$ cat src/rtl/low_freq_pkg.sv
// Shared types and constants for the low-frequency meter.
package low_freq_pkg;

  // Top-level sequencing: measure, divide, convert, publish.
  typedef enum logic [2:0] {T_IDLE, T_COUNT, T_FRQ, T_B2B, T_DONE} top_state_t;

  // Period measurement: wait for first rising edge, then count until the next one.
  typedef enum logic [1:0] {P_IDLE, P_WAITE, P_COUNT, P_DONE} prd_state_t;

  // Sequential restoring divider.
  typedef enum logic [1:0] {D_IDLE, D_RUN, D_DONE} div_state_t;

  // Double-dabble binary to BCD conversion.
  typedef enum logic [1:0] {B_IDLE, B_RUN, B_DONE} bcd_state_t;

  // Microseconds per second: frequency in Hz = DVND / period_us.
  localparam int DVND    = 1000000;
  // Largest value shown on four decimal digits; larger results clamp here.
  localparam int BCD_MAX = 9999;
  // Binary width fed to the BCD converter (enough for 9999).
  localparam int BIN_W   = 14;

  // Double-dabble correction: a digit of 5 or more would overflow a decimal
  // place after the next shift, so pre-add 3.
  function automatic logic [3:0] add3(input logic [3:0] d);
    return (d >= 4'd5) ? d + 4'd3 : d;
  endfunction

endpackage

$ cat src/rtl/low_freq_div.sv
// PW-bit restoring divider: one quotient bit per cycle, PW cycles of work
// followed by a single-cycle done strobe. The quotient holds until the next start.
module low_freq_div #(
  parameter int PW = 20
) (
  input  logic          clk,
  input  logic          srst,
  input  logic          start,
  input  logic [PW-1:0] dividend,
  input  logic [PW-1:0] divisor,
  output logic [PW-1:0] quo,
  output logic          done
);
  import low_freq_pkg::*;

  localparam int CW = $clog2(PW + 1);

  div_state_t    state_reg, state_next;
  logic [PW:0]   rem_reg;
  logic [PW-1:0] dvd_reg;
  logic [PW-1:0] dvs_reg;
  logic [PW-1:0] quo_reg;
  logic [CW-1:0] cnt_reg;

  logic [PW:0]   rem_shift;
  logic [PW:0]   rem_sub;
  logic          q_bit;

  // One restoring step: bring in the next dividend bit, subtract if it fits.
  always_comb begin
    rem_shift = {rem_reg[PW-1:0], dvd_reg[PW-1]};
    rem_sub   = rem_shift - {1'b0, dvs_reg};
    q_bit     = (rem_shift >= {1'b0, dvs_reg});
  end

  // Next-state logic: PW iterations, then one done cycle.
  always_comb begin
    state_next = state_reg;
    case (state_reg)
      D_IDLE:  if (start) state_next = D_RUN;
      D_RUN:   if (cnt_reg == CW'(PW - 1)) state_next = D_DONE;
      D_DONE:  state_next = D_IDLE;
      default: state_next = D_IDLE;
    endcase
  end

  // State register.
  always_ff @(posedge clk) begin
    if (srst) state_reg <= D_IDLE;
    else      state_reg <= state_next;
  end

  // Datapath: load operands on start, shift/subtract while running.
  always_ff @(posedge clk) begin
    if (srst) begin
      rem_reg <= '0;
      dvd_reg <= '0;
      dvs_reg <= '0;
      quo_reg <= '0;
      cnt_reg <= '0;
    end else if (state_reg == D_IDLE && start) begin
      rem_reg <= '0;
      dvd_reg <= dividend;
      dvs_reg <= divisor;
      quo_reg <= '0;
      cnt_reg <= '0;
    end else if (state_reg == D_RUN) begin
      rem_reg <= q_bit ? rem_sub : rem_shift;
      dvd_reg <= {dvd_reg[PW-2:0], 1'b0};
      quo_reg <= {quo_reg[PW-2:0], q_bit};
      cnt_reg <= cnt_reg + CW'(1);
    end
  end

  assign quo  = quo_reg;
  assign done = (state_reg == D_DONE);

endmodule

$ cat src/rtl/low_freq_counter.sv
// Low-frequency meter: measures one period of si in microseconds, divides
// 1e6 by it, converts the clamped result to four BCD digits and holds them.
module low_freq_counter #(
  parameter int CLK_US_COUNT = 50,
  parameter int PW           = 20,
  parameter int DVND         = low_freq_pkg::DVND
) (
  input  logic       clk_amisha,
  input  logic       reset_amisha,
  input  logic       start_amisha,
  input  logic       si_amisha,
  output logic [3:0] bcd3_amisha,
  output logic [3:0] bcd2_amisha,
  output logic [3:0] bcd1_amisha,
  output logic [3:0] bcd0_amisha
);
  import low_freq_pkg::*;

  localparam int TW = (CLK_US_COUNT > 1) ? $clog2(CLK_US_COUNT) : 1;

  logic clk;
  logic srst;
  assign clk  = clk_amisha;
  assign srst = reset_amisha;

  // ---------------- input conditioning ----------------
  logic sync1_reg, sync2_reg, dly_reg;
  logic rise;

  // Two-flop synchroniser plus one delay flop for edge detection.
  always_ff @(posedge clk) begin
    if (srst) begin
      sync1_reg <= 1'b0;
      sync2_reg <= 1'b0;
      dly_reg   <= 1'b0;
    end else begin
      sync1_reg <= si_amisha;
      sync2_reg <= sync1_reg;
      dly_reg   <= sync2_reg;
    end
  end

  assign rise = sync2_reg & ~dly_reg;

  // ---------------- top sequencer ----------------
  top_state_t top_reg, top_next;
  logic       prd_start, div_start, bcd_start;
  logic       prd_done, div_done, bcd_done;

  // Top next-state and one-cycle start strobes for each stage.
  always_comb begin
    top_next  = top_reg;
    prd_start = 1'b0;
    div_start = 1'b0;
    bcd_start = 1'b0;
    case (top_reg)
      T_IDLE:  if (start_amisha) begin top_next = T_COUNT; prd_start = 1'b1; end
      T_COUNT: if (prd_done)     begin top_next = T_FRQ;   div_start = 1'b1; end
      T_FRQ:   if (div_done)     begin top_next = T_B2B;   bcd_start = 1'b1; end
      T_B2B:   if (bcd_done)     top_next = T_DONE;
      T_DONE:  top_next = T_IDLE;
      default: top_next = T_IDLE;
    endcase
  end

  // Top state register.
  always_ff @(posedge clk) begin
    if (srst) top_reg <= T_IDLE;
    else      top_reg <= top_next;
  end

  // ---------------- period counter ----------------
  prd_state_t    prd_reg, prd_next;
  logic [TW-1:0] t_reg;
  logic [PW-1:0] p_reg;
  logic          us_tick;

  assign us_tick  = (t_reg == TW'(CLK_US_COUNT - 1));
  assign prd_done = (prd_reg == P_DONE);

  // Period next-state: no timeout, a missing edge leaves the FSM waiting.
  always_comb begin
    prd_next = prd_reg;
    case (prd_reg)
      P_IDLE:  if (prd_start) prd_next = P_WAITE;
      P_WAITE: if (rise)      prd_next = P_COUNT;
      P_COUNT: if (rise)      prd_next = P_DONE;
      P_DONE:  prd_next = P_IDLE;
      default: prd_next = P_IDLE;
    endcase
  end

  // Period state register.
  always_ff @(posedge clk) begin
    if (srst) prd_reg <= P_IDLE;
    else      prd_reg <= prd_next;
  end

  // Microsecond prescaler and saturating period count; the cycle of the
  // closing edge is counted so p equals the full edge-to-edge interval.
  always_ff @(posedge clk) begin
    if (srst) begin
      t_reg <= '0;
      p_reg <= '0;
    end else if (prd_reg == P_WAITE) begin
      t_reg <= '0;
      p_reg <= '0;
    end else if (prd_reg == P_COUNT) begin
      if (us_tick) begin
        t_reg <= '0;
        if (p_reg != {PW{1'b1}}) p_reg <= p_reg + PW'(1);
      end else begin
        t_reg <= t_reg + TW'(1);
      end
    end
  end

  // ---------------- divider ----------------
  logic [PW-1:0] quo;

  low_freq_div #(.PW(PW)) u_div (
    .clk      (clk),
    .srst     (srst),
    .start    (div_start),
    .dividend (PW'(DVND)),
    .divisor  (p_reg),
    .quo      (quo),
    .done     (div_done)
  );

  // Clamp to the display range; a zero period also shows as full scale.
  logic [BIN_W-1:0] bin_sat;

  // Saturation of the quotient before conversion.
  always_comb begin
    if (p_reg == '0 || quo > PW'(BCD_MAX)) bin_sat = BIN_W'(BCD_MAX);
    else                                  bin_sat = quo[BIN_W-1:0];
  end

  // ---------------- binary to BCD ----------------
  bcd_state_t       bcd_reg, bcd_next;
  logic [BIN_W-1:0] bin_reg;
  logic [15:0]      dig_reg;
  logic [15:0]      dig_adj;
  logic [3:0]       bcnt_reg;

  assign bcd_done = (bcd_reg == B_DONE);

  for (genvar gi = 0; gi < 4; gi++) begin : g_add3
    assign dig_adj[gi*4 +: 4] = add3(dig_reg[gi*4 +: 4]);
  end

  // BCD next-state: BIN_W shifts, then one done cycle.
  always_comb begin
    bcd_next = bcd_reg;
    case (bcd_reg)
      B_IDLE:  if (bcd_start) bcd_next = B_RUN;
      B_RUN:   if (bcnt_reg == 4'(BIN_W - 1)) bcd_next = B_DONE;
      B_DONE:  bcd_next = B_IDLE;
      default: bcd_next = B_IDLE;
    endcase
  end

  // BCD state register.
  always_ff @(posedge clk) begin
    if (srst) bcd_reg <= B_IDLE;
    else      bcd_reg <= bcd_next;
  end

  // Double-dabble datapath: adjust every digit, then shift one binary bit in.
  always_ff @(posedge clk) begin
    if (srst) begin
      bin_reg  <= '0;
      dig_reg  <= '0;
      bcnt_reg <= '0;
    end else if (bcd_reg == B_IDLE && bcd_start) begin
      bin_reg  <= bin_sat;
      dig_reg  <= '0;
      bcnt_reg <= '0;
    end else if (bcd_reg == B_RUN) begin
      dig_reg  <= {dig_adj[14:0], bin_reg[BIN_W-1]};
      bin_reg  <= {bin_reg[BIN_W-2:0], 1'b0};
      bcnt_reg <= bcnt_reg + 4'd1;
    end
  end

  // ---------------- display hold ----------------
  logic [15:0] out_reg;

  // Publish the converted digits only when the sequence completes.
  always_ff @(posedge clk) begin
    if (srst)                  out_reg <= '0;
    else if (top_reg == T_DONE) out_reg <= dig_reg;
  end

  assign bcd3_amisha = out_reg[15:12];
  assign bcd2_amisha = out_reg[11:8];
  assign bcd1_amisha = out_reg[7:4];
  assign bcd0_amisha = out_reg[3:0];

endmodule

$ cat config.mk
export PLATFORM = ihp-sg13g2
export DESIGN_NAME = low_freq_counter
export DESIGN_NICKNAME = d
export VERILOG_FILES = /design/src/rtl/low_freq_pkg.sv /design/src/rtl/low_freq_div.sv /design/src/rtl/low_freq_counter.sv
export SDC_FILE = /design/constraint.sdc
export NUM_CORES = 1
export LEC_CHECK = 0
export ABC_AREA = 1
export BUFFER_PORTS_ARGS = -buffer_cell sg13g2_buf_2
export CAP_MARGIN = 20
export CORE_AREA = 18 18 178 181
export DETAILED_ROUTE_END_ITERATION = 10
export DIE_AREA = 0 0 196 199
export PLACE_DENSITY = 0.81
export SYNTH_ARGS = -nofsm -noshare
export SYNTH_HDL_FRONTEND = slang
export SYNTH_SLANG_ARGS = --single-unit
$ cat constraint.sdc
create_clock -name clk_amisha -period 2.8 [get_ports clk_amisha]
set_input_delay 0.42 -clock clk_amisha [delete_from_list [all_inputs] [get_ports clk_amisha]]
set_output_delay 0.42 -clock clk_amisha [all_outputs]
set_load 0.01 [all_outputs]
$ cat ihp-sg13g2_excerpts/config.mk
# Excerpt of ihp-sg13g2/config.mk
# The design's config.mk overrides what is set with ?=.
export DONT_USE_CELLS += \
sg13g2_lgcp_1 \
sg13g2_sighold \
sg13g2_slgcp_1 \
sg13g2_dfrbp_2
export IO_PLACER_V ?= Metal2
export IO_PLACER_H ?= Metal3
export CORE_MARGIN ?= 17.5
export PLACE_DENSITY ?= 0.65
export MIN_ROUTING_LAYER    ?= Metal2
export MAX_ROUTING_LAYER    ?= Metal5
$ cat ihp-sg13g2_excerpts/tech.lef
# Excerpt of ihp-sg13g2/lef/sg13g2_tech.lef
LAYER Metal2
  TYPE ROUTING ;
  DIRECTION VERTICAL ;
  PITCH 0.48 ;
  WIDTH 0.20 ;
END Metal2
LAYER Metal3
  TYPE ROUTING ;
  DIRECTION HORIZONTAL ;
  PITCH 0.42 ;
  WIDTH 0.20 ;
END Metal3
LAYER Metal4
  TYPE ROUTING ;
  DIRECTION VERTICAL ;
  PITCH 0.48 ;
  WIDTH 0.20 ;
END Metal4
LAYER Metal5
  TYPE ROUTING ;
  DIRECTION HORIZONTAL ;
  PITCH 0.42 ;
  WIDTH 0.20 ;
END Metal5
# Excerpt of ihp-sg13g2/lef/sg13g2_stdcell.lef
SITE CoreSite
  CLASS CORE ;
  SIZE 0.48 BY 3.78 ;
END CoreSite
$ cat ihp-sg13g2_excerpts/setRC.tcl
# Excerpt of ihp-sg13g2/setRC.tcl
# Resistance in kohm and capacitance in pF, per um of wire. Final timing uses extracted values instead.
set_layer_rc -layer Metal2 -resistance 2.53519E-03 -capacitance 1.69121E-04
set_layer_rc -layer Metal3 -resistance 1.54329E-03 -capacitance 1.82832E-04
set_layer_rc -layer Metal4 -resistance 6.31424E-04 -capacitance 1.66454E-04
set_layer_rc -layer Metal5 -resistance 6.84051E-04 -capacitance 8.57431E-05
set_wire_rc -signal -resistance 2.07259E-03 -capacitance 1.73072E-04
set_wire_rc -clock -resistance 2.48603E-03 -capacitance 1.44812E-04
$ cat ihp-sg13g2_excerpts/cells.lib
/* Excerpt of the cell library that the flow read, with its values unchanged. It holds, for a
   selection of cell families, the type with the most total area after synthesis (run 1). It also
   covers part of the worst setup path after synthesis (run 1). Delay tables are given for some arcs
   of that path, cut to the rows and columns near its slews and loads. Further tables are examples,
   with their first few index points only. Other cells, attributes and tables are omitted. */
/* ihp-sg13g2/lib/sg13g2_stdcell_typ_1p20V_25C.lib */
library (sg13g2_stdcell_typ_1p20V_25C) {
  delay_model : table_lookup;
  capacitive_load_unit (1,pf);
  leakage_power_unit : "1pW";
  time_unit : "1ns";
  voltage_unit : "1V";
  input_threshold_pct_fall : 50;
  input_threshold_pct_rise : 50;
  nom_temperature : 25;
  nom_voltage : 1.2;
  output_threshold_pct_fall : 50;
  output_threshold_pct_rise : 50;
  slew_lower_threshold_pct_fall : 20;
  slew_lower_threshold_pct_rise : 20;
  slew_upper_threshold_pct_fall : 80;
  slew_upper_threshold_pct_rise : 80;
  operating_conditions (sg13g2_stdcell_typ_1p20V_25C) {
    process : 1;
    temperature : 25;
    voltage : 1.2;
  }
  power_lut_template (POWER_7x7ds1) {
    variable_1 : input_transition_time;
    variable_2 : total_output_net_capacitance;
  }
  lu_table_template (TIMING_DELAY_7x7ds1) {
    variable_1 : input_net_transition;
    variable_2 : total_output_net_capacitance;
  }
  power_lut_template (passive_POWER_7x1ds1) {
    variable_1 : input_transition_time;
  }
  cell (sg13g2_a21oi_1) {
    area : 9.072;
    cell_leakage_power : 114.477;
    pin (Y) {
      direction : "output";
      function : "!((A1*A2)+B1)";
      timing () {
        related_pin : "A2";
        timing_sense : negative_unate;
        timing_type : combinational;
        cell_rise (TIMING_DELAY_7x7ds1) {
          index_1 ("0.0186, 0.0966");
          index_2 ("0.001, 0.0234, 0.039");
          values ( \
            "0.0549455, 0.186451, 0.276798", \
            "0.0831245, 0.219637, 0.310125" \
          );
        }
      }
      internal_power () {
        related_pin : "B1";
        rise_power (POWER_7x7ds1) {
          index_1 ("0.0186, 0.0966");
          index_2 ("0.001, 0.0234, 0.039");
          values ( \
            "0.00220478, 0.00264468, 0.0026041", \
            "0.00214634, 0.00240001, 0.00244723" \
          );
        }
      }
    }
    pin (A1) {
      direction : "input";
      capacitance : 0.00301392;
      rise_capacitance : 0.00298592;
      fall_capacitance : 0.00304192;
    }
    pin (A2) {
      direction : "input";
      capacitance : 0.00304949;
      rise_capacitance : 0.00309582;
      fall_capacitance : 0.00300316;
    }
    pin (B1) {
      direction : "input";
      capacitance : 0.00287829;
      rise_capacitance : 0.0029488;
      fall_capacitance : 0.00280779;
    }
  }
  cell (sg13g2_buf_8) {
    area : 23.5872;
    pin (X) {
      direction : "output";
      function : "A";
      timing () {
        related_pin : "A";
        timing_sense : positive_unate;
        timing_type : combinational;
        cell_rise (TIMING_DELAY_7x7ds1) {
          index_1 ("0.0186, 0.0966, 0.174");
          index_2 ("0.001, 0.1872, 0.312");
          values ( \
            "0.0558704, 0.128711, 0.172578", \
            "0.0936785, 0.167695, 0.211413", \
            "0.118276, 0.194256, 0.23788" \
          );
        }
      }
    }
    pin (A) {
      direction : "input";
      capacitance : 0.00856578;
      rise_capacitance : 0.00870885;
      fall_capacitance : 0.00842272;
    }
  }
  cell (sg13g2_dfrbpq_1) {
    area : 48.9888;
    cell_leakage_power : 510.516;
    pin (Q) {
      direction : "output";
      function : "IQ";
    }
    pin (CLK) {
      direction : "input";
      capacitance : 0.00276968;
      rise_capacitance : 0.00296935;
      fall_capacitance : 0.00253673;
      internal_power () {
        rise_power (passive_POWER_7x1ds1) {
          index_1 ("0.0186, 0.0966");
          values ( \
            "0.0110468, 0.0106605" \
          );
        }
      }
    }
    pin (D) {
      direction : "input";
      capacitance : 0.00141962;
      rise_capacitance : 0.00140953;
      fall_capacitance : 0.00142972;
    }
    pin (RESET_B) {
      direction : "input";
      capacitance : 0.00508666;
      rise_capacitance : 0.00509659;
      fall_capacitance : 0.00507838;
    }
    ff (IQ,IQN) {
      clear : "RESET_B'";
      clocked_on : "CLK";
      next_state : "D";
    }
  }
  cell (sg13g2_nand2_1) {
    area : 7.2576;
    cell_leakage_power : 81.2456;
    pin (Y) {
      direction : "output";
      function : "!(A*B)";
    }
    pin (A) {
      direction : "input";
      capacitance : 0.00288593;
      rise_capacitance : 0.00292764;
      fall_capacitance : 0.00284422;
    }
    pin (B) {
      direction : "input";
      capacitance : 0.00297812;
      rise_capacitance : 0.00309603;
      fall_capacitance : 0.0028602;
    }
  }
  cell (sg13g2_nand3_1) {
    area : 9.072;
    pin (Y) {
      direction : "output";
      function : "!(A*B*C)";
      timing () {
        related_pin : "A";
        timing_sense : negative_unate;
        timing_type : combinational;
        cell_fall (TIMING_DELAY_7x7ds1) {
          index_1 ("0.0186, 0.0966, 0.174");
          index_2 ("0.001, 0.0234");
          values ( \
            "0.0439296, 0.180243", \
            "0.0694206, 0.217081", \
            "0.0856332, 0.252329" \
          );
        }
      }
    }
    pin (A) {
      direction : "input";
      capacitance : 0.00287977;
      rise_capacitance : 0.00291574;
      fall_capacitance : 0.0028438;
    }
    pin (B) {
      direction : "input";
      capacitance : 0.00300949;
      rise_capacitance : 0.00311491;
      fall_capacitance : 0.00290407;
    }
    pin (C) {
      direction : "input";
      capacitance : 0.00297917;
      rise_capacitance : 0.00310025;
      fall_capacitance : 0.00285809;
    }
  }
  cell (sg13g2_nor2_2) {
    area : 10.8864;
    pin (Y) {
      direction : "output";
      function : "!(A+B)";
      timing () {
        related_pin : "B";
        timing_sense : negative_unate;
        timing_type : combinational;
        cell_fall (TIMING_DELAY_7x7ds1) {
          index_1 ("0.0186, 0.0966, 0.174");
          index_2 ("0.001, 0.0234");
          values ( \
            "0.0197571, 0.0476104", \
            "0.0386333, 0.0870498", \
            "0.0485818, 0.112864" \
          );
        }
      }
    }
    pin (A) {
      direction : "input";
      capacitance : 0.00580332;
      rise_capacitance : 0.0057576;
      fall_capacitance : 0.00584904;
    }
    pin (B) {
      direction : "input";
      capacitance : 0.00560432;
      rise_capacitance : 0.00575112;
      fall_capacitance : 0.00545751;
    }
  }
  cell (sg13g2_o21ai_1) {
    area : 9.072;
    cell_leakage_power : 126.64;
    pin (Y) {
      direction : "output";
      function : "!((A1+A2)*B1)";
    }
    pin (A1) {
      direction : "input";
      capacitance : 0.00337155;
      rise_capacitance : 0.00346418;
      fall_capacitance : 0.00327892;
    }
    pin (A2) {
      direction : "input";
      capacitance : 0.0033406;
      rise_capacitance : 0.00352754;
      fall_capacitance : 0.00315366;
    }
    pin (B1) {
      direction : "input";
      capacitance : 0.00320963;
      rise_capacitance : 0.00329962;
      fall_capacitance : 0.00311964;
    }
  }
}
Use of the excerpt's cells after synthesis (run 1).
Instances and area: dfrbpq_1 (number 167, total area 8181.1 µm²); a21oi_1 (number 129, total area 1170.3 µm²); nand2_1 (number 158, total area 1146.7 µm²); o21ai_1 (number 99, total area 898.1 µm²); nand3_1 (number 48, total area 435.5 µm²); buf_8 (number 2, total area 47.2 µm²); nor2_2 (number 2, total area 21.8 µm²); other types (22) (number 429, total area 3584.9 µm²); total (number 1034, total area 15485.6 µm²).

Cell delays on the worst setup path before layout (run 1). Ideal clock, no wire load.

Path type: reg-to-reg. Launch clock arrival: 0.0000 ns.

Arc by arc: dfrbpq_1 (timing arc CLK->Q, transitions rise->fall, slew at the input 0.0000 ns, fanout 2, load capacitance 0.0139 pF, arc delay 0.1768 ns); inv_4 (timing arc A->Y, transitions fall->rise, slew at the input 0.0514 ns, fanout 2, load capacitance 0.0092 pF, arc delay 0.0298 ns); nor2_2 (timing arc B->Y, transitions rise->fall, slew at the input 0.0230 ns, fanout 3, load capacitance 0.0119 pF, arc delay 0.0349 ns); o21ai_1 (timing arc A1->Y, transitions fall->rise, slew at the input 0.0375 ns, fanout 2, load capacitance 0.0080 pF, arc delay 0.1233 ns); nand2_2 (timing arc A->Y, transitions rise->fall, slew at the input 0.1160 ns, fanout 2, load capacitance 0.0084 pF, arc delay 0.0722 ns); nand2_2 (timing arc A->Y, transitions fall->rise, slew at the input 0.0538 ns, fanout 2, load capacitance 0.0080 pF, arc delay 0.0406 ns); nand2_2 (timing arc A->Y, transitions rise->fall, slew at the input 0.0357 ns, fanout 3, load capacitance 0.0086 pF, arc delay 0.0498 ns); nand3_1 (timing arc A->Y, transitions fall->rise, slew at the input 0.0465 ns, fanout 2, load capacitance 0.0058 pF, arc delay 0.0494 ns); nand3_1 (timing arc A->Y, transitions rise->fall, slew at the input 0.0495 ns, fanout 2, load capacitance 0.0083 pF, arc delay 0.1002 ns); nand2_2 (timing arc A->Y, transitions fall->rise, slew at the input 0.0961 ns, fanout 2, load capacitance 0.0056 pF, arc delay 0.0480 ns); nand3_1 (timing arc A->Y, transitions rise->fall, slew at the input 0.0371 ns, fanout 2, load capacitance 0.0058 pF, arc delay 0.0794 ns); nand2_1 (timing arc A->Y, transitions fall->rise, slew at the input 0.0776 ns, fanout 2, load capacitance 0.0056 pF, arc delay 0.0552 ns); [... 4 more ...]; nand3_1 (timing arc A->Y, transitions rise->fall, slew at the input 0.0454 ns, fanout 1, load capacitance 0.0055 pF, arc delay 0.0808 ns); nand2_2 (timing arc A->Y, transitions fall->rise, slew at the input 0.0736 ns, fanout 2, load capacitance 0.0080 pF, arc delay 0.0463 ns); nand2_2 (timing arc A->Y, transitions rise->fall, slew at the input 0.0374 ns, fanout 2, load capacitance 0.0084 pF, arc delay 0.0499 ns); nand2_2 (timing arc A->Y, transitions fall->rise, slew at the input 0.0458 ns, fanout 2, load capacitance 0.0058 pF, arc delay 0.0348 ns); nand3_1 (timing arc A->Y, transitions rise->fall, slew at the input 0.0336 ns, fanout 1, load capacitance 0.0055 pF, arc delay 0.0766 ns); nand2_2 (timing arc A->Y, transitions fall->rise, slew at the input 0.0721 ns, fanout 2, load capacitance 0.0108 pF, arc delay 0.0509 ns); nand2_2 (timing arc A->Y, transitions rise->fall, slew at the input 0.0432 ns, fanout 4, load capacitance 0.0140 pF, arc delay 0.0648 ns); nand2_2 (timing arc A->Y, transitions fall->rise, slew at the input 0.0571 ns, fanout 2, load capacitance 0.0201 pF, arc delay 0.0622 ns); buf_8 (timing arc A->X, transitions rise->rise, slew at the input 0.0601 ns, fanout 10, load capacitance 0.0439 pF, arc delay 0.0929 ns); buf_16 (timing arc A->X, transitions rise->rise, slew at the input 0.0368 ns, fanout 10, load capacitance 0.0292 pF, arc delay 0.0703 ns); nand3_1 (timing arc A->Y, transitions rise->fall, slew at the input 0.0221 ns, fanout 1, load capacitance 0.0030 pF, arc delay 0.0573 ns); a21oi_1 (timing arc A2->Y, transitions fall->rise, slew at the input 0.0532 ns, fanout 1, load capacitance 0.0014 pF, arc delay 0.0699 ns).

Arrival time: 1.8921 ns. Data required time: 2.6767 ns. Slack: 0.7846 ns.

==> results.cfg, run 1 <==
[setup_path]
crit_type = flip-flop to flip-flop
cp_slowest_cell = dfrbpq_1
crit_path_end_kind = flip-flop
critPathBufInv = 2
crit_required_ps = 3040
cp-start-kind = flip-flop
crit_family = simple AND/OR/NAND/NOR gates
critPathArrivalTime_ps = 2680
cp_common_cell = nand2_2
critPathMaxFanout = 8
max_stage_delay_ps = 200

[floorplanning]
tapCellCount = 0
row_count = 42
die_w_um = 196
die-area_um2 = 39000
start_util_pct = 61.2
ioPinCount = 20
coreArea_um2 = 25300
die_y_um = 199

[grt]
grt_usage_pct = 8.62
grt-ovfl-total = 0
antenna_found_initial = 0
grt_pass1_wl_um = 40900
grt_pass1_vias = 7065
grt_max_degree = 17

[final_layout]
antennaDiodeCount = 0
nets = 1280
area_growth_pct = 18.6
regArea_um2 = 8180
final_cell_mix = dfrbpq_1 (167), tiehi (167), nand2_1 (158), a21oi_1 (129), inv_1 (113)
drive_gt1_share_pct = 6.56
multi_input_area_um2 = 6180
fill_cells = 1164
fin_util_pct = 72.6

[placed_design]
io_buffer_count = 19
place_congestion = 0.483
hpwlAfterDp_um = 18200

[routing]
drc_errors = 0
num_vias = 7160
first_iter_violations = 393
via_per_inst = 5.59
drtPass1Iterations = 5
drtAntennaViolNets = 0
finalWirelength_um = 24600
avgRoutedWirePerCell_um = 19.2

[timing]
finalSetupViolations = 0
relSlewSlack_pct = 87.0
clock_skew_ps = 10.3
drv_fanout = 1
fin_crit_ps = 2440
worstMarginPinSlew_ps = 326
grt_setup_unrepaired = no
finalHoldViolCount = 0
fmax_ghz = 0.411
setup_tns_ps = 0
fin_crit_sh_pct = 87.0
drv_slew = 0

[logic_synthesis]
yosys_warnings = 1
synthFlopType = dfrbpq_1
syn_area_um2 = 15500
seq_area_frac_synth_pct = 52.8
ys_types = 29
synth_top_area_share_pct = 52.8
ys_seq_elements = 167
syn_avg_cell_area_um2 = 15.0
yosysTopAreaCell = dfrbpq_1
synth_area_leaders = dfrbpq_1 (53%), a21oi_1 (7.6%), nand2_1 (7.4%), o21ai_1 (5.8%), nor2_1 (4.9%)
postSynthCellCount = 1034

[clocking]
postCtsSetupBuffers = 0
cts_tree = built
clkTransAtPathRegs_ps = 30
cts_buffers = 49
insertion_delay_ps = 370
cts-htree-levels = 5
ctsHoldBuffers = 0
cts-resized-gates = 0
clock_path_buffers = 3
clock-root-buffer = buf_8
cts_sinks = 167

[pwr]
p_leak_nw = 531
p_per_area_nw_per_um2 = 317
peakVddDrop_mv = 6.51

[outcome]
violations = fanout limit
status = complete, but fails checks

[worst_hold_path]
hp-class = input port to flip-flop

[job]
maxCapViolCount = 0
-- path summary, 6_finish.rpt --
| check | start | endpoint | slack, ps | depth (start not counted) |
|---|---|---|---|---|
| setup / recovery | u_div.dvs_reg[0]$_SDFFE_PP0P_ | u_div.rem_reg[7]$_SDFFE_PP0P_ | 360 | 26 |
| hold / removal | si_amisha | sync1_reg$_SDFF_PP0_ | 210 | 2 |
| setup reg to reg | u_div.dvs_reg[0]$_SDFFE_PP0P_ | u_div.rem_reg[7]$_SDFFE_PP0P_ | 360 | 26 |
| hold reg to reg | sync1_reg$_SDFF_PP0_ | sync2_reg$_SDFF_PP0_ | 260 | 1 |
-- metrics by stage --
step | cells | instance area (µm²) | hold WS (ps) | power [mW] | setup slack [ps]
global placement | 1225 | 16800 | 249 | 3.38 | 523
finish | 1281 | 18400 | 208 | 5.83 | 365
CTS | 1281 | 18400 | 193 | 5.85 | 397
detailed placement | 1225 | 16800 | 251 | 3.38 | 427
floorplan | 1200 | 16700 | 246 | 3.36 | 785
global route | 1281 | 18400 | 182 | 5.98 | 28.2
-- where the power goes --
part	switching [mW]	internal [mW]	total, mW
Combinational	0.0840	0.0241	0.108
Clock	0.769	1.70	2.47
Sequential	0.00611	3.24	3.25
-- cell type report --
type / instances / share of cell area (%)
clock buffer: 49 / 8.19
clock inverter: 7 / 0.208
inverter: 109 / 3.30
multi-input combinational: 699 / 33.7
sequential: 167 / 44.6
tie: 167 / 6.60
timing repair buffer: 83 / 3.47
-- cell families (layout without fill, tap and decap cells) --
kind of cell	Yosys count	in the layout	synth area share (%)
DFF	167	167	52.8
and+or+nand+nor	415	415	21.7
buffers and inverters	167	248	7.21
xor gates and xnor gates	29	29	2.72
other	1	167	0.0469
AOI/OAI and AO/OA	255	255	15.5
-- Yosys cell counts (2+ instances only) --
master	count
xor2_1	9
buf_8	2
nand3_1	48
dfrbpq_1	167
nor2_1	104
nand4_1	4
nand2b_1	14
a22oi_1	9
xnor2_1	20
or2_1	6
nor2_2	2
nor4_1	10
inv_1	106
a21oi_1	129
inv_4	2
nand2_2	10
a21o_1	11
nor2b_1	12
o21ai_1	99
nand2_1	158
buf_1	45
nor3_1	45
buf_2	10
a221oi_1	7
-- routing by layer --
layer	routed length [µm]	global-route usage [%]	vias to the layer above	part of all wire [%]
Metal1	-	-	3876	-
Metal2	13000	22.2	3103	53
Metal3	10600	13.2	177	43
Metal4	997	0.138	4	4.0
Metal5	41	0	-	0.17
Power figures use the tool's default switching activity.
==> run 2: changes to the inputs <==
--- a/config.mk
+++ b/config.mk
@@ -8,10 +8,10 @@
 export ABC_AREA = 1
 export BUFFER_PORTS_ARGS = -buffer_cell sg13g2_buf_2
 export CAP_MARGIN = 20
-export CORE_AREA = 18 18 178 181
+export CORE_AREA = 18 18 173 176
 export DETAILED_ROUTE_END_ITERATION = 10
-export DIE_AREA = 0 0 196 199
-export PLACE_DENSITY = 0.81
+export DIE_AREA = 0 0 191 194
+export PLACE_DENSITY = 0.86
 export SYNTH_ARGS = -nofsm -noshare
 export SYNTH_HDL_FRONTEND = slang
 export SYNTH_SLANG_ARGS = --single-unit
==> constraint.sdc (replaced) <==
create_clock -name clk_amisha -period 3.1 [get_ports clk_amisha]
set_input_delay 0.465 -clock clk_amisha [delete_from_list [all_inputs] [get_ports clk_amisha]]
set_output_delay 0.465 -clock clk_amisha [all_outputs]
set_load 0.01 [all_outputs]
==> results.cfg, run 2 (synthesis gave the netlist of run 1 again) <==
[placed_design]
io_buffer_count = 19
place_ws_ps = 521
hpwlAfterDp_um = 18500
place_area_um2 = 16800
place_congestion = 0.442

[floorplanning]
die_w_um = 191
coreArea_um2 = 24000
tapCellCount = 0
start_util_pct = 64.6
row_count = 41
die_y_um = 194
die-area_um2 = 37100
ioPinCount = 20

[clocking]
insertion_delay_ps = 370
cts-htree-levels = 5
cts_tree = built
clkTransAtPathRegs_ps = 30
clock-root-buffer = buf_8
clock_path_buffers = 3
cts_buffers = 49
ctsHoldBuffers = 0
cts_sinks = 167
postCtsSetupBuffers = 0
cts-resized-gates = 0

[timing]
finalHoldViolCount = 0
drv_fanout = 1
setup_tns_ps = 0
fin_crit_sh_pct = 84.6
clock_skew_ps = 7.29
drv_slew = 0
grt_setup_unrepaired = no
fin_ws_ps = 478
fmax_ghz = 0.381
relSlewSlack_pct = 86.5
fin_crit_ps = 2620
worstMarginPinSlew_ps = 338
finalSetupViolations = 0

[worst_hold_path]
hp-class = input port to flip-flop

[grt]
grt_max_degree = 17
antenna_found_initial = 0
grt_pass1_vias = 7101
grt_usage_pct = 9.52
grt_pass1_wl_um = 41800
grt-ovfl-total = 0

[outcome]
violations = fanout limit
status = complete, but fails checks

[setup_path]
r2r_slack_ps = 480
crit_type = flip-flop to flip-flop
regToRegEndpoint = u_div.rem_reg[11]$_SDFFE_PP0P_
crit_path_end_kind = flip-flop
crit_required_ps = 3340
endpoint = u_div.rem_reg[11]$_SDFFE_PP0P_
ff2ff_path_depth = 26
reg2reg_from = u_div.rem_reg[0]$_SDFFE_PP0P_
cp-start-kind = flip-flop
critPathArrivalTime_ps = 2860
critPathMaxFanout = 8
startpoint = u_div.rem_reg[0]$_SDFFE_PP0P_

[final_layout]
fill_cells = 1004
antennaDiodeCount = 0
final_cell_mix = dfrbpq_1 (167), tiehi (167), nand2_1 (158), a21oi_1 (129), inv_1 (113)
fin_area_um2 = 18400
area_growth_pct = 18.5
drive_gt1_share_pct = 6.56
nets = 1279
fin_util_pct = 76.6

[pwr]
total_power_mw = 5.27
p_leak_nw = 457
switching_share_pct = 14.9
pwr-share-comb_pct = 1.9
power_frac_clock_pct = 42.5
p_switching_mw = 0.787
peakVddDrop_mv = 4.10
p_seq_share_pct = 55.6
p_int_mw = 4.49
p_per_area_nw_per_um2 = 287

[job]
maxCapViolCount = 0

[routing]
drc_errors = 0
first_iter_violations = 431
drtAntennaViolNets = 0
drtPass1Iterations = 4
finalWirelength_um = 25400
num_vias = 7189
via_per_inst = 5.62
avgRoutedWirePerCell_um = 19.9
## run 2: per-layer routing
layer / up-vias / track usage, % / routed length [µm]
Metal5: - / 0 / 0
Metal4: 0 / 0.295 / 936
Metal3: 176 / 14.4 / 10700
Metal2: 3153 / 24.7 / 13700
Metal1: 3860 / - / -
## run 2: worst min path at each step
stage                         start                    to  slack, ps  cells past startpoint
2_1_floorplan  sync1_reg$_SDFF_PP0_  sync2_reg$_SDFF_PP0_        250                      1
5_1_grt                   si_amisha  sync1_reg$_SDFF_PP0_        220                      2
6_report                  si_amisha  sync1_reg$_SDFF_PP0_        250                      2
4_1_cts                   si_amisha  sync1_reg$_SDFF_PP0_        230                      2
3_3_place_gp   sync1_reg$_SDFF_PP0_  sync2_reg$_SDFF_PP0_        250                      1
3_5_place_dp   sync1_reg$_SDFF_PP0_  sync2_reg$_SDFF_PP0_        260                      1
## run 2: final cells by class
class	instances	area (µm²)	share of cell area (%)
flip-flops and latches	167	8180	44.6
clock inverters	7	38.1	0.208
multi-input cells	699	6180	33.7
tie cells	167	1210	6.60
clock buffers	49	1500	8.20
inverters	109	606	3.30
repair buffers	82	630	3.43
## run 2: power by group through the flow
stage / registers (mW) / clock network (mW) / logic [mW]
final: 2.93 / 2.24 / 0.0982
after global routing: 2.93 / 2.36 / 0.114
after CTS: 2.93 / 2.26 / 0.0935
after detailed placement: 2.96 / 0 / 0.0924
after global placement: 2.96 / 0 / 0.0913
after floorplan: 2.96 / 0 / 0.0794
## run 2: metrics by stage
| step | hold WS [ps] | instances |
|---|---|---|
| final | 246 | 1280 |
| after global routing | 219 | 1280 |
| after CTS | 231 | 1280 |
| after detailed placement | 256 | 1224 |
| after global placement | 251 | 1224 |
| after floorplan | 246 | 1200 |
## run 2: worst max-delay path, stage by stage (launching register included)
cell,delay [ps]
dfrbpq_1,230
nor2_2,70
o21ai_1,140
nand2_2,80
nand2_2,50
nand2_2,60
nand3_1,60
nand3_1,110
nand2_2,50
nand3_1,100
nand2_1,70
nand3_1,90
nand2_1,60
nand3_1,100
nand2_1,60
nand3_1,90
nand2_2,50
nand2_2,50
nand2_2,40
nand3_1,90
nand2_2,60
nand2_2,80
nand2_2,110
buf_1,170
buf_1,210
nand3_1,110
a21oi_1,110
==> run 3: changes to the inputs <==
--- a/config.mk
+++ b/config.mk
@@ -8,10 +8,10 @@
 export ABC_AREA = 1
 export BUFFER_PORTS_ARGS = -buffer_cell sg13g2_buf_2
 export CAP_MARGIN = 20
-export CORE_AREA = 18 18 173 176
+export CORE_AREA = 18 18 178 181
 export DETAILED_ROUTE_END_ITERATION = 10
-export DIE_AREA = 0 0 191 194
-export PLACE_DENSITY = 0.86
+export DIE_AREA = 0 0 196 199
+export PLACE_DENSITY = 0.81
 export SYNTH_ARGS = -nofsm -noshare
 export SYNTH_HDL_FRONTEND = slang
 export SYNTH_SLANG_ARGS = --single-unit
==> constraint.sdc (replaced) <==
create_clock -name clk_amisha -period 2.73 [get_ports clk_amisha]
set_input_delay 0.4095 -clock clk_amisha [delete_from_list [all_inputs] [get_ports clk_amisha]]
set_output_delay 0.4095 -clock clk_amisha [all_outputs]
set_load 0.01 [all_outputs]
==> results.cfg, run 3 (synthesis gave the netlist of run 1 again) <==
[worst_hold_path]
hp-class = input port to flip-flop
hold_depth = 2

[outcome]
status = complete, but fails checks
violations = fanout limit

[routing]
finalWirelength_um = 25200
via_per_inst = 5.54
drc_errors = 0
num_vias = 7077
drtPass1Iterations = 4
drtAntennaViolNets = 0
avgRoutedWirePerCell_um = 19.7
first_iter_violations = 398

[placed_design]
place_congestion = 0.482
place_ws_ps = 259
io_buffer_count = 19
hpwlAfterDp_um = 18500

[pwr]
pwr-share-comb_pct = 1.8
p_seq_share_pct = 55.6
p_switching_mw = 0.893
total_power_mw = 5.99
power_frac_clock_pct = 42.5
p_per_area_nw_per_um2 = 326
peakVddDrop_mv = 3.68
switching_share_pct = 14.9
p_int_mw = 5.09
p_leak_nw = 537

[grt]
grt_max_degree = 17
grt_pass1_vias = 7157
grt_usage_pct = 8.91
grt_pass1_wl_um = 42100
antenna_found_initial = 0
grt-ovfl-total = 0

[floorplanning]
row_count = 42
die-area_um2 = 39000
tapCellCount = 0
start_util_pct = 61.2
die_y_um = 199
coreArea_um2 = 25300
die_w_um = 196
ioPinCount = 20

[final_layout]
regArea_um2 = 8180
antennaDiodeCount = 0
final_cell_mix = dfrbpq_1 (167), tiehi (167), nand2_1 (158), a21oi_1 (129), inv_1 (113)
drive_gt1_share_pct = 6.89
multi_input_area_um2 = 6180
area_growth_pct = 18.5
fill_cells = 1140
fin_util_pct = 72.5
nets = 1277

[timing]
drv_slew = 0
worstMarginPinSlew_ps = 325
finalSetupViolations = 0
fin_ws_ps = 275
grt_setup_unrepaired = no
drv_fanout = 1
relSlewSlack_pct = 87.0
hold-worst-slack_ps = 191
setup_tns_ps = 0
finalHoldViolCount = 0
fin_crit_ps = 2450
fin_crit_sh_pct = 89.9
fmax_ghz = 0.407
clock_skew_ps = 11.9

[clocking]
clock-root-buffer = buf_8
clkTransAtPathRegs_ps = 30
insertion_delay_ps = 370
cts-htree-levels = 5
cts_tree = built
cts_sinks = 167
cts_buffers = 49
clock_path_buffers = 3
postCtsSetupBuffers = 0

[setup_path]
crit_path_end_kind = flip-flop
critPathArrivalTime_ps = 2700
max_stage_delay_ps = 210
cp_slowest_cell = dfrbpq_1
critPathBufInv = 2
cp.depth = 26
crit_type = flip-flop to flip-flop
cp-start-kind = flip-flop
ff2ff_path_depth = 26
critPathMaxFanout = 6
crit_required_ps = 2970
crit_family = simple AND/OR/NAND/NOR gates
cp_common_cell = nand2_2

[job]
maxCapViolCount = 0
## run 3: cell types whose count changed in the layout (fill, tap and decap cells not counted), sizes merged
| cell | change |
|---|---|
| buf | -2 |
## run 3: worst paths after layout
| path | from | endpoint | slack, ps |
|---|---|---|---|
| worst max-delay path | u_div.dvd_reg[19]$_SDFFE_PP0P_ | u_div.rem_reg[9]$_SDFFE_PP0P_ | 280 |
| worst min-delay path | si_amisha | sync1_reg$_SDFF_PP0_ | 190 |
| worst max register to register | u_div.dvd_reg[19]$_SDFFE_PP0P_ | u_div.rem_reg[9]$_SDFFE_PP0P_ | 280 |
| worst min register to register | sync1_reg$_SDFF_PP0_ | sync2_reg$_SDFF_PP0_ | 260 |
## run 3: what timing repair did
item                                    in CTS  in global routing
hold buffers                                 0                  0
endpoints found under the setup margin       0                  7
hold endpoints to repair                     0                  0
gates resized for setup                      0                  4
## run 3: per-layer routing
metal | part of all wire, % | routed length (µm) | global-route usage (%)
Metal2 | 54 | 13600 | 22.5
Metal3 | 43 | 10900 | 13.9
Metal4 | 3.1 | 792 | 0.346
Metal5 | 0 | 0 | 0
## run 3: final cells by class
class / instances / share of cell area, %
Inverter: 109 / 3.30
Clock buffer: 49 / 8.20
Timing Repair Buffer: 80 / 3.39
Multi-Input combinational cell: 699 / 33.7
Tie cell: 167 / 6.61
Clock inverter: 7 / 0.208
Sequential cell: 167 / 44.6
## run 3: power by group through the flow
stage          Sequential [mW]  Combinational (mW)  Clock [mW]
2_1_floorplan             3.36              0.0901           0
3_3_place_gp              3.36               0.103           0
3_5_place_dp              3.36               0.105           0
4_1_cts                   3.33               0.105        2.57
5_1_grt                   3.33               0.128        2.68
6_report                  3.33               0.111        2.55
## run 3: stage by stage
step / cells / instance area (µm²)
floorplan: 1200 / 16700
global placement: 1222 / 16800
detailed placement: 1222 / 16800
CTS: 1278 / 18300
global route: 1278 / 18300
finish: 1278 / 18300
